**src/rtl/if_slice.sv**
```systemverilog
`timescale 1ns/1ps
// if_slice -- instruction-fetch stage feeding the decode slice.
//
// Holds the program counter, issues one outstanding request at a time to a
// variable-latency instruction memory, and buffers the returned words in a
// small FIFO. The FIFO head drives decode as {instr, fetched PC + 1}.
//
// Ports
//   clk, rst      clock, asynchronous active-high reset
//   stall         decode cannot accept; head is held, fetching continues
//   redirect      load redirect_pc, flush buffer, drop any in-flight word
//   redirect_pc   new fetch address
//   imem_req      one-cycle request strobe (combinational, same cycle as issue)
//   imem_addr     request address, meaningful only with imem_req
//   imem_valid    response strobe, 1+ cycles after imem_req
//   imem_rdata    response word
//   instr_out     instruction to decode (BUBBLE when nothing valid)
//   PC_inc_out    fetched PC + 1 (0 when nothing valid)
//   fb_empty      fetch buffer empty
module if_slice #(
    parameter logic [15:0] RESET_PC = 16'h0000,
    parameter int          FB_DEPTH = 2,
    parameter logic [15:0] BUBBLE   = 16'hF000
) (
    input  logic        clk,
    input  logic        rst,
    input  logic        stall,
    input  logic        redirect,
    input  logic [15:0] redirect_pc,
    output logic        imem_req,
    output logic [15:0] imem_addr,
    input  logic        imem_valid,
    input  logic [15:0] imem_rdata,
    output logic [15:0] instr_out,
    output logic [15:0] PC_inc_out,
    output logic        fb_empty
);

    localparam int PW = (FB_DEPTH > 1) ? $clog2(FB_DEPTH) : 1;
    localparam int CW = $clog2(FB_DEPTH + 1);

    typedef enum logic [1:0] {IDLE, WAIT, DISCARD} state_t;

    typedef struct packed {
        logic [15:0] word;
        logic [15:0] pc_inc;
    } fb_entry_t;

    fb_entry_t      r_fb [FB_DEPTH];
    logic [PW-1:0]  r_rd_ptr, r_wr_ptr;
    logic [CW-1:0]  r_count;
    logic [15:0]    r_pc, r_req_addr;
    state_t         r_state;
    // A request issued before a reset may still answer afterwards; that one
    // stray response is legal and must not trip the protocol check.
    logic           r_orphan;

    logic           w_empty, w_push, w_pop, w_issue, w_show;
    logic [CW-1:0]  w_count_next;
    fb_entry_t      w_head;

    assign w_empty      = (r_count == '0);
    assign w_pop        = !w_empty && !stall && !redirect;
    assign w_push       = (r_state == WAIT) && imem_valid && !redirect;
    assign w_count_next = r_count + CW'(w_push) - CW'(w_pop);

    // Issue decision: IDLE looks at current occupancy; WAIT chains the next
    // request onto the returning word so a 1-cycle memory sustains 1 IPC.
    always_comb begin
        w_issue = 1'b0;
        unique case (r_state)
            IDLE:    w_issue = !redirect && (r_count < CW'(FB_DEPTH));
            WAIT:    w_issue = w_push && (w_count_next < CW'(FB_DEPTH));
            default: w_issue = 1'b0;
        endcase
        if (rst) w_issue = 1'b0;
    end

    assign imem_req  = w_issue;
    assign imem_addr = r_pc;

    // Redirect cycle shows BUBBLE even though the buffer is not flushed yet.
    assign w_head     = r_fb[r_rd_ptr];
    assign w_show     = !w_empty && !redirect;
    assign instr_out  = w_show ? w_head.word   : BUBBLE;
    assign PC_inc_out = w_show ? w_head.pc_inc : 16'h0000;
    assign fb_empty   = w_empty;

    // Buffer storage needs no reset; occupancy is tracked by r_count.
    always_ff @(posedge clk) begin
        if (w_push) begin
            r_fb[r_wr_ptr] <= '{word: imem_rdata, pc_inc: r_req_addr + 16'd1};
        end
    end

    always_ff @(posedge clk or posedge rst) begin
        if (rst) begin
            r_state    <= IDLE;
            r_pc       <= RESET_PC;
            r_req_addr <= RESET_PC;
            r_count    <= '0;
            r_rd_ptr   <= '0;
            r_wr_ptr   <= '0;
            r_orphan   <= 1'b1;
        end else begin
            if (w_issue) begin
                r_pc       <= r_pc + 16'd1;
                r_req_addr <= r_pc;
            end
            if (redirect) r_pc <= redirect_pc;

            if (redirect) begin
                r_count  <= '0;
                r_rd_ptr <= '0;
                r_wr_ptr <= '0;
            end else begin
                if (w_push) r_wr_ptr <= r_wr_ptr + PW'(1);
                if (w_pop)  r_rd_ptr <= r_rd_ptr + PW'(1);
                r_count <= w_count_next;
            end

            if (imem_valid || w_issue) r_orphan <= 1'b0;

            unique case (r_state)
                IDLE: begin
                    if (w_issue) r_state <= WAIT;
                end
                WAIT: begin
                    // Response always ends this request; a same-cycle
                    // redirect suppresses both push and chained issue.
                    if (imem_valid)    r_state <= w_issue ? WAIT : IDLE;
                    else if (redirect) r_state <= DISCARD;
                end
                DISCARD: begin
                    if (imem_valid) r_state <= IDLE;
                end
                default: r_state <= IDLE;
            endcase
        end
    end

    // A response with nothing outstanding is a memory-side protocol error.
    a_no_spurious_valid: assert property (@(posedge clk) disable iff (rst)
        !(imem_valid && (r_state == IDLE) && !r_orphan))
        else $error("if_slice: imem_valid with no request outstanding");

endmodule

```
**config.mk**
```make
export PLATFORM = asap7
export DESIGN_NAME = if_slice
export DESIGN_NICKNAME = d
export VERILOG_FILES = /design/src/rtl/if_slice.sv
export SDC_FILE = /design/constraint.sdc
export NUM_CORES = 1
export LEC_CHECK = 0
export BUFFER_PORTS_ARGS = -buffer_cell BUFx2_ASAP7_75t_R
export CAP_MARGIN = 10
export CORE_ASPECT_RATIO = 0.5
export CORE_MARGIN = 1
export CORE_UTILIZATION = 55
export CORNER = TC
export DETAILED_ROUTE_END_ITERATION = 7
export PLACE_DENSITY = 0.76
export SYNTH_ARGS = -nofsm -noshare
export SYNTH_HDL_FRONTEND = slang
export SYNTH_SLANG_ARGS = --single-unit
```
**constraint.sdc**
```tcl
# times in ps, capacitances in fF
create_clock -name clk -period 1020 [get_ports clk]
set_input_delay 51 -clock clk [delete_from_list [all_inputs] [get_ports clk]]
set_output_delay 51 -clock clk [all_outputs]
set_load 10 [all_outputs]
```
==> summary by stage, run 1 <==
Outcome
The run finished with clean final reports.

Synth
The average instance in the mapped netlist occupies 0.131 sq um. Synthesis instantiated 27 different standard cells from the library. The cell type contributing the most total cell area after synthesis is DFFHQNx1_ASAP7_75t_R. The flip-flop and latch count after synthesis is 102. The commonest cells after synthesis are 93 x AO21x1_ASAP7_75t_R, 64 x DFFHQNx1_ASAP7_75t_R, 61 x INVx1_ASAP7_75t_R, 52 x NAND2x1_ASAP7_75t_R, 43 x NOR2x1_ASAP7_75t_R. The count of mapped cells out of synthesis is 558. The most frequently used cell type in the post-synthesis netlist is AO21x1_ASAP7_75t_R.

The area share of the largest cell type after synthesis is 25.5%. The number of warning messages in the yosys log is 1. The total standard cell area after synthesis is 73.2 sq um.

In the synthesized netlist the async set-or-reset flop fraction comes to 37.3%. By area the synthesized netlist is led by DFFHQNx1_ASAP7_75t_R 25%, DFFASRHQNx1_ASAP7_75t_R 20%, AO21x1_ASAP7_75t_R 11%. The primary flip-flop cell chosen by synthesis mapping is DFFHQNx1_ASAP7_75t_R. The sequential share of the synthesized area is 45.2%.

Timing
The count of pins over their slew limit came to 0. Of the available clock period, the critical path in the final layout requires 58.6%. The final critical path time including I/O delays and setup is 598 ps. The count of endpoints failing hold in the final timing report is 0. After routing, the total negative slack on setup checks comes to 0 ps. The final count of negative-setup-slack endpoints is 0. For this run, the top clock speed supported by timing is 1.67 GHz. The minimum setup slack in the final design is 422 ps. The worst setup skew after layout is 5.09 ps.

Setup repair after global routing left no endpoint under its margin. Headroom to the max-slew limit came out at 32.9%. For the pin with the worst max-slew slack, the measured transition is 215 ps.

Worst setup path
The startpoint type of the worst setup path is a flop. The worst setup path is captured at an output pin. The number of buffers and inverters on the critical path is 4. The critical path is of the reg -> out type. The signal on the critical path passes through INVx1 > AND4x1 > OA211x2 > NOR2x1 > BUFx3 > INVx1 > BUFx2.

On the critical path the largest part of the delay comes from buffers and inverters. Data on the critical path is required at its endpoint by 969 ps. The top fanout value on the critical path is 32. In this design, the critical path's most frequently occurring cell is INVx1_ASAP7_75t_R. The slowest cell on the critical path is AND4x1_ASAP7_75t_R.

Data arrives at the worst endpoint at 547 ps. The largest single stage delay on the critical path is 101 ps.

Final layout
The cell area after layout is 83.6 sq um. 0 antenna diodes ended up in the layout. In the final layout, the share of cells above drive strength 1 is 33.3%. At the end of the flow, the number of nets in the layout was 714.

The post-layout instance count excluding filler cells is 740. The area growth from synthesis to layout is 14.2%.

Clocking
The number of hold buffers added after CTS was 0. The later pin in the worst-skew pair is clocked with a latency of 67 ps. The maximum level of the CTS H-tree is 3. The clock sink count is 102. The tree is rooted in a BUFx4_ASAP7_75t_R.

The clock-pin slew of the registers on the worst-case setup and hold paths is 31 ps. The TritonCTS buffer count is 9. The number of buffers added for setup after CTS is 0. The number of gates resized after cts is 0. No sink is reached through more buffers than the 2 on the longest clock path. TritonCTS built the clock tree.

Global route
The first global-routing pass estimated 2.22 mm of wire. The total global routing overflow is 0. Global routing consumed, over all layers together, 9.17% of the routing resources. The maximum number of pins on one net before global-route repair is 62. The via count of the first global-routing pass was 4630.

Placement
The number of buffers added on ports is 86. The minimum setup slack after placement is 444 ps. The congestion estimate from routability-driven global placement came to 0.518. The sum of net half-perimeters after detailed placement is 947 um. Once placement finished, the instance area stood at 80.7 sq um. The number of instances in the placed design is 710.

Die
The die is 18.3 um wide. The initialized floorplan defines 29 standard-cell rows. The floorplan step set the die height to 10.2 um. The die covers 186 sq um. The core region is 127 sq um.

The initial utilization of the core area, before any placement, comes to 57.5%. The boundary pin count is 87.

Drt
The detailed-routed wire length on M4 is 162 um. In the routed design, unresolved DRC markers number 0. The first detailed-routing pass ran for 4 iterations. Using the TritonRoute via totals, the vias-per-cell ratio works out to 7.02. For this block, the via count after detailed routing is 5192. Detailed routing placed a total of 587 um of wire on M3.

The starting DRC count in detailed routing is 137. For this block, wires on M2 add up to 582 um. The detail-routed net length per standard cell is 1.84 um. Summed over all layers, the routed wires come to 1.36 mm.

The count of nets left with antenna violations once routing finished came out at 0.

Min path
The min-delay analysis places its worst path in the category in -> reg.

Power and ir drop
The total power consumption of the routed design is 0.415 mW. Summed over all cells, the static leakage comes to 66.8 nW. IR analysis of the VDD net gives a maximum drop of 2.23 mV. The power density of the placed cells is 4970 nW/um^2.

Job
The tool flagged a number of max-cap violations equal to 0.
-- path summary, 6_finish.rpt --
check | cells past startpoint | endpoint | start | slack [ps]
worst max-delay path | 7 | imem_req | r_state[0] | 422
worst min-delay path | 2 | r_fb[0][21] | imem_rdata[5] | 3
worst max register to register | 8 | imem_addr[3] | r_state[0] | 515
worst min register to register | 2 | r_fb[1][6] | r_fb[1][6] | 64
max in group asynchronous | 3 | r_req_addr[9] | rst | 965
min in group asynchronous | 3 | imem_addr[14] | rst | 17
-- report_power, final --
part | switching [mW] | leakage (nW) | internal, mW
sequential | 0.0309 | 21.2 | 0.176
clock | 0.0425 | 2.52 | 0.0304
combinational | 0.0656 | 43.1 | 0.0702
-- state kept, by name, indices dropped and copies added (netlist names) --
signal,count
r_rd_ptr,1
r_fb,64
imem_addr,16
r_count,2
r_wr_ptr,1
r_req_addr,16
r_state,2
-- final cells by class --
class / instances / area, sq um
clock buffers: 11 / 1.47
clock inverters: 5 / 0.481
fillers: 733 / 43.6
inverters: 61 / 2.67
multi-input cells: 361 / 35.0
flip-flops and latches: 102 / 33.1
well taps: 58 / 1.69
tie cells: 38 / 1.66
repair buffers: 104 / 7.64
-- per-stage QoR --
step	util (%)	hold slack (ps)
2_1_floorplan	-	59.2
3_3_place_gp	63.4	64.6
3_5_place_dp	63.4	64.6
4_1_cts	64.9	0.296
5_1_grt	65.7	0.423
6_report	65.7	2.82
-- placed cells by master (no fill, tap or decap), drive strengths merged --
master	count
AO221	2
DFFHQN	64
NOR2	43
AND3	18
AO222	2
OR4	4
AO32	11
NAND2	52
AND4	5
OA211	29
BUF	115
OAI21	6
OR3	13
XNOR2	5
OR2	5
TIEHI	38
AOI21	3
XOR2	10
OA21	22
OR5	3
AND2	34
AO21	93
AND5	1
INV	66
DFFASRHQN	38
-- layer usage --
layer,GRT usage (%),share of wire (%),vias up
M6,0,0,0
M7,0,0,-
M2,23.3,43,2787
M1,-,-,2072
M3,15.9,43,295
M4,3.93,12,38
M5,1.79,2.3,0
-- logic make-up (layout without fill, tap and decap cells) --
kind of cell | after synthesis | count (layout) | share of synthesized area (%)
simple gates | 178 | 178 | 21.6
compound gates | 168 | 168 | 22.9
flops | 102 | 102 | 45.2
buf+inv | 94 | 181 | 7.05
xor+xnor | 15 | 15 | 3.28
other cells | 1 | 38 | 0.0597
(Power assumes the default switching activity.)
==> inputs of run 2 (changes only) <==
Settings changed: CORE_UTILIZATION 55 to 52, PLACE_DENSITY 0.76 to 0.75.
Clock period 1020 ps to 510 ps, I/O delays scaled along.
==> summary by stage, run 2 (synthesized netlist as in run 1, its figures left out) <==
Outcome
The run finished with clean final reports.

Drt
After detailed routing, the total wire length is 1.43 mm. The residual antenna-violating net count after detailed routing is 0. The total via count in the routed design is 5415. The detailed-routing iteration count for the pre-antenna-repair pass is 4. The detail-routed net length per standard cell is 1.81 um. The post-detailed-route DRC marker count is 0.

The starting DRC count in detailed routing is 102. The per-cell via count in the routed design is 6.89.

Die
For this configuration, the core starts out at a cell density of 54.0%. 87 I/O pins were placed. The die width is 18.8 um. The number of standard-cell rows in the floorplan is 30.

After floorplanning, the core was sized to cover 136 sq um. The full die area is 195 sq um. The height of the die is 10.4 um.

Worst setup path
The worst setup path is launched from a flop. The nature of the critical path endpoint is an output pin. STA puts the critical path data arrival time at 404 ps. The top fanout value on the critical path is 27. At the worst endpoint, the required time is 485 ps.

The type of the worst setup path is reg -> out.

Global route
Global routing consumed, on the M4 layer, 3.40% of the routing resources. The routing usage on M2 is 22.8%. The most congested layer reported by global routing is M2. The wire length of the first global-routing pass is 2.28 mm. After global routing the overflow that remains totals 0.

The via count of the first global-routing pass came to 4829. The global-route track usage on M3 is 15.5%. The maximum number of pins on one net before global-route repair is 60. The combined global-route utilization of all metal layers is 8.89%.

Final layout
0 antenna diodes ended up in the layout. The register with the most flip-flops in the layout has 64 of them. The final layout net count is 758. The area growth from synthesis to layout is 18.9%. The number of filler cells placed in the layout is 746. Of the cells placed in the final design, the portion with a size suffix greater than 1 is 37.3%.

Leaving out fill and tap cells, the most frequent cells in the layout are 142 x BUFx2_ASAP7_75t_R, 93 x AO21x1_ASAP7_75t_R, 64 x DFFHQNx1_ASAP7_75t_R. Leaving out fill and tap cells, the most frequent cell in the layout is BUFx2_ASAP7_75t_R. The largest register by flop count is r_fb.

Timing
The worst setup skew after layout is 6.31 ps. After layout, the minimum clock period comes to 430 ps. Setup repair after global routing left no endpoint under its margin.

Timing would allow up to 2.33 GHz. The relative slew slack is 32.4%. Dividing the final minimum period by the clock period gives 84.3%. Setup total negative slack on the finished layout was measured at 0 ps.

Setup violations remaining at the end of the flow were counted as 0. At the pin with the least slew margin, the transition time is 216 ps. The count of endpoints failing hold in the final timing report is 0. The count of pins over their slew limit came to 0. The worst hold slack is 5.63 ps.

Clocking
At the later pin of the worst-skew pair, clock insertion delay measures 67 ps. The TritonCTS clock tree is done. The clock-pin slew of the registers on the worst-case setup and hold paths is 31 ps. Once the clock tree was built, the resizer swapped 0 gates to a different size. The TritonCTS buffer count is 9. Clock tree synthesis found a total of 102 sinks. The tree is rooted in a BUFx4_ASAP7_75t_R. In this run the number of H-tree levels came out at 3.

The maximum count of clock buffers along a single path is 2.

Job
Across the run, the number of max-cap violations was 0.

Placement
The placer congestion estimate is 0.538. The count of buffers added on input and output ports is 86. The sum of net half-perimeters after detailed placement is 977 um.

Power and ir drop
For this design the static power due to leakage is 70.6 nW. The power density of the placed cells is 9620 nW/um^2. The worst-case vdd ir drop is 2.06 mV.

Min path
The class of the most critical hold timing path is in -> reg.
run 2: power by group:
part | leakage (nW) | switching [mW] | internal (mW) | total [mW]
clock | 2.52 | 0.0797 | 0.0652 | 0.145
sequential | 21.2 | 0.0620 | 0.352 | 0.414
combinational | 46.8 | 0.134 | 0.145 | 0.279
run 2: per-stage QoR:
step / utilization (%) / instance area (sq um) / power (mW) / instances / setup slack, ps
floorplan: - / 74.9 / 0.660 / 595 / 118
global placement: 59.8 / 81.1 / 0.691 / 715 / 133
detailed placement: 59.8 / 81.1 / 0.694 / 715 / 127
CTS: 64.2 / 87.0 / 0.839 / 785 / 82.9
global route: 64.2 / 87.1 / 0.863 / 786 / 65.1
finish: 64.2 / 87.1 / 0.838 / 786 / 80.1
run 2: per-layer routing:
layer	share of wire (%)	wire [um]	up-vias
M1	-	-	2160
M2	43	611	2874
M3	43	610	339
M4	12	165	42
M5	2.7	38	0
M6	0	0	0
M7	0	0	-
run 2: final timing paths:
kind | startpoint | endpoint | slack [ps] | depth (start not counted)
min in group asynchronous | rst | r_state[1] | 10 | 4
max in group asynchronous | rst | r_req_addr[8] | 455 | 4
worst min-delay path | imem_valid | r_state[1] | 6 | 4
worst max register to register | r_state[0] | r_fb[0][3] | 133 | 7
worst min register to register | r_fb[1][23] | r_fb[1][23] | 64 | 2
worst max-delay path | r_count[1] | imem_req | 80 | 6
run 2: cell type report:
type                       count  area [sq um]  share of cell area [%]
tap                           60          1.75                    2.01
timing repair buffer         148          11.0                    12.6
clock buffer                  12          1.63                    1.88
sequential                   102          33.1                    38.0
tie                           38          1.66                    1.91
clock inverter                 4         0.321                   0.368
inverter                      61          2.67                    3.06
multi-input combinational    361          35.0                    40.2
run 2: repair_timing:
action                    4_1_cts  5_1_grt
hold buffers                   54        1
setup buffers                   0        0
hold endpoints to repair       56        1
run 2: critical path, stage by stage, from the launching register on:
cell and delay (ps):
DFFASRHQNx1_ASAP7_75t_R 87, INVx1_ASAP7_75t_R 22, AND3x1_ASAP7_75t_R 32, OA211x2_ASAP7_75t_R 32, NOR2x1_ASAP7_75t_R 15, INVx1_ASAP7_75t_R 80, BUFx2_ASAP7_75t_R 64
==> inputs of run 3 (changes only) <==
Settings changed: ABC_AREA set to 1, CORE_UTILIZATION 52 to 55.
Clock period 510 ps to 444 ps, I/O delays scaled along.
==> summary by stage, run 3 <==
Outcome
The run finished with clean final reports.

Synth
The total standard cell area after synthesis is 85.1 sq um. The sequential share of the synthesized area is 38.8%. The area share of the largest cell type after synthesis is 21.9%. Synthesis instantiated 25 different standard cells from the library. The synthesized area per cell is 0.125 sq um. The biggest area contributor in the post-synthesis netlist is DFFHQNx1_ASAP7_75t_R. The primary flip-flop cell chosen by synthesis mapping is DFFHQNx1_ASAP7_75t_R. The most frequently used cell type in the post-synthesis netlist is NOR2x1_ASAP7_75t_R. Sorting the synthesized cells by area gives the leading types as DFFHQNx1_ASAP7_75t_R 22%, DFFASRHQNx1_ASAP7_75t_R 17%, NOR2x1_ASAP7_75t_R 13%. The flip-flop and latch count after synthesis is 102.

By count the netlist is led by 123 x NOR2x1_ASAP7_75t_R, 103 x INVx1_ASAP7_75t_R, 75 x NAND2x1_ASAP7_75t_R, 73 x AO21x1_ASAP7_75t_R, 64 x DFFHQNx1_ASAP7_75t_R. The count of mapped cells out of synthesis is 681. The number of warning messages in the yosys log is 1. The share of flip-flops with an asynchronous set or reset is 37.3%.

Timing
Setup repair after global routing left no endpoint under its margin. After layout, the minimum clock period comes to 415 ps. The minimum setup slack in the final design is 28.9 ps. The final count of negative-setup-slack endpoints is 0. At the pin with the least slew margin, the transition time is 191 ps. The final worst-path cycle share is 93.5%. Timing would allow up to 2.41 GHz. The count of endpoints failing hold in the final timing report is 0.

The sum of negative setup slack is 0 ps. The count of pins over their slew limit was 0. Between clock sinks in the finished design, the worst skew comes to 4.76 ps. The worst pin sits at a relative slew slack of 40.2%.

Global route
Entering global routing, the biggest net connects 46 pins. The first global-routing pass estimated 2.41 mm of wire. The combined global-route utilization of all metal layers is 8.68%. The total global routing overflow is 0. The via count of the first global-routing pass is 5323.

Worst setup path
The worst setup path is launched from a flop. The critical path in this run is classified as reg -> out. The required time of the critical path is 422 ps. The arrival time of data at the critical path endpoint is 393 ps. The top fanout value on the critical path is 9. The worst setup path is captured at an output pin.

Die
The total area inside the core boundary comes to 152 sq um. After floorplanning, the core was divided into 32 placement rows. The height of the die is 10.8 um. The full die area is 212 sq um. The boundary pin count is 87. For this configuration, the core starts out at a cell density of 56.2%.

The die width is 19.6 um.

Power and ir drop
Power comes to 1.04 mW. Across the VDD grid, the largest voltage drop is 2.85 mV. The static leakage is 74.3 nW. The power density of the placed cells is 10500 nW/um^2.

Drt
The routed layout has 5798 vias. The final wirelength is 1.45 mm. Dividing the detail-routed wire length by the instance count gives 1.59 um.

The per-cell via count in the routed design is 6.36. The starting DRC count in detailed routing is 99. The detailed-routing iteration count for the pre-antenna-repair pass is 2. The post-detailed-route DRC marker count is 0. In this run the remaining antenna-violating nets after routing total 0.

Clocking
TritonCTS built the clock tree. After clock tree synthesis, the setup repair step added 0 buffers. The root buffer cell chosen for the clock tree is BUFx4_ASAP7_75t_R.

The H-tree was split into 3 levels. The clock drives 102 sinks. The TritonCTS buffer count is 9. The longest clock path from root to sink contains 2 buffers.

Clock-pin slew was measured on the worst setup and hold paths at 31 ps. The clock reaches the later pin of the worst-skew pair after 67 ps.

Placement
Timing analysis after detailed placement gives a worst setup slack of 83.8 ps. In this run the cell area measured after placement is 92.7 sq um. The number of buffers added on ports is 86. Routability-driven placement finished with a final weighted congestion of 0.544.

After legalization and detailed placement, the total HPWL measured 1.02 mm.

Final layout
The area growth from synthesis to layout is 16.0%. The ratio of cells with drive above 1 in the final layout is 24.4%. The antenna diode count is 0. The largest register by flop count is r_fb.

The most common cell after layout, fill and taps aside is BUFx2_ASAP7_75t_R. The net count of the finished layout is 880. The end-of-flow core utilization is 65.2%. In the layout the commonest cells are 141 x BUFx2_ASAP7_75t_R, 123 x NOR2x1_ASAP7_75t_R, 101 x INVx1_ASAP7_75t_R. The register with the most flip-flops in the layout has 64 of them. The cell area after layout is 98.8 sq um.

Min path
The class of the most critical hold timing path is in -> reg.

Job
Across the run, the number of max-cap violations was 0.
run 3: kinds of logic (layout without fill, tap and decap cells):
kind of cell | Yosys count | after routing | share of synthesized area (%)
XOR/XNOR | 18 | 18 | 3.39
AND/OR/NAND/NOR | 261 | 261 | 29.3
buffers and inverters | 141 | 270 | 9.21
flip-flops | 102 | 102 | 38.8
other | 1 | 38 | 0.0514
AO/OA/AOI/OAI | 158 | 158 | 19.2
run 3: what timing repair did:
action / 4_1_cts / 5_1_grt
hold endpoints to repair: 50 / 4
setup endpoints to repair: 0 / 17
hold buffers: 51 / 4
gates resized for setup: 0 / 1
run 3: area by class of cell:
cell class / count / area, sq um
well taps: 64 / 1.87
tie cells: 38 / 1.66
clock inverters: 4 / 0.321
inverters: 103 / 4.53
clock buffers: 11 / 1.79
fillers: 872 / 52.8
flip-flops and latches: 102 / 33.1
repair buffers: 152 / 11.4
multi-input cells: 437 / 44.2
run 3: where the power goes:
group          internal [mW]  switching [mW]
combinational          0.162           0.228
clock                 0.0855          0.0922
sequential             0.406          0.0681
total                  0.653           0.388
run 3: worst max-delay path, cell delays in order (launching register included):
cell,delay [ps]
DFFASRHQNx1_ASAP7_75t_R,80
NAND2x2_ASAP7_75t_R,28
NOR2x2_ASAP7_75t_R,26
NAND2x2_ASAP7_75t_R,28
NOR2x1_ASAP7_75t_R,20
OAI21x1_ASAP7_75t_R,26
NOR2x1_ASAP7_75t_R,16
OAI21x1_ASAP7_75t_R,15
AOI21x1_ASAP7_75t_R,32
BUFx2_ASAP7_75t_R,50
run 3: layer usage:
metal,GRT usage [%],routed length [um]
M2,21.0,631
M3,16.3,648
M4,3.27,131
M5,1.76,39
M6,0,0
M7,0,0
run 3: per-stage QoR:
step / cells / hold slack [ps]
after floorplan: 718 / 30.4
after global placement: 841 / 48.4
after detailed placement: 841 / 48.7
after CTS: 907 / 0.377
after global routing: 911 / 0.710
final: 911 / 2.21
run 3: path summary, 6_finish.rpt:
check	start	to	slack, ps	cells after the start
min in group asynchronous	rst	r_count[0]	15	4
min	redirect_pc[7]	imem_addr[7]	2	5
max reg2reg	r_count[1]	imem_addr[5]	78	9
max	r_state[1]	imem_req	29	9
min reg2reg	imem_addr[15]	r_req_addr[15]	55	1
max in group asynchronous	rst	r_req_addr[6]	386	4
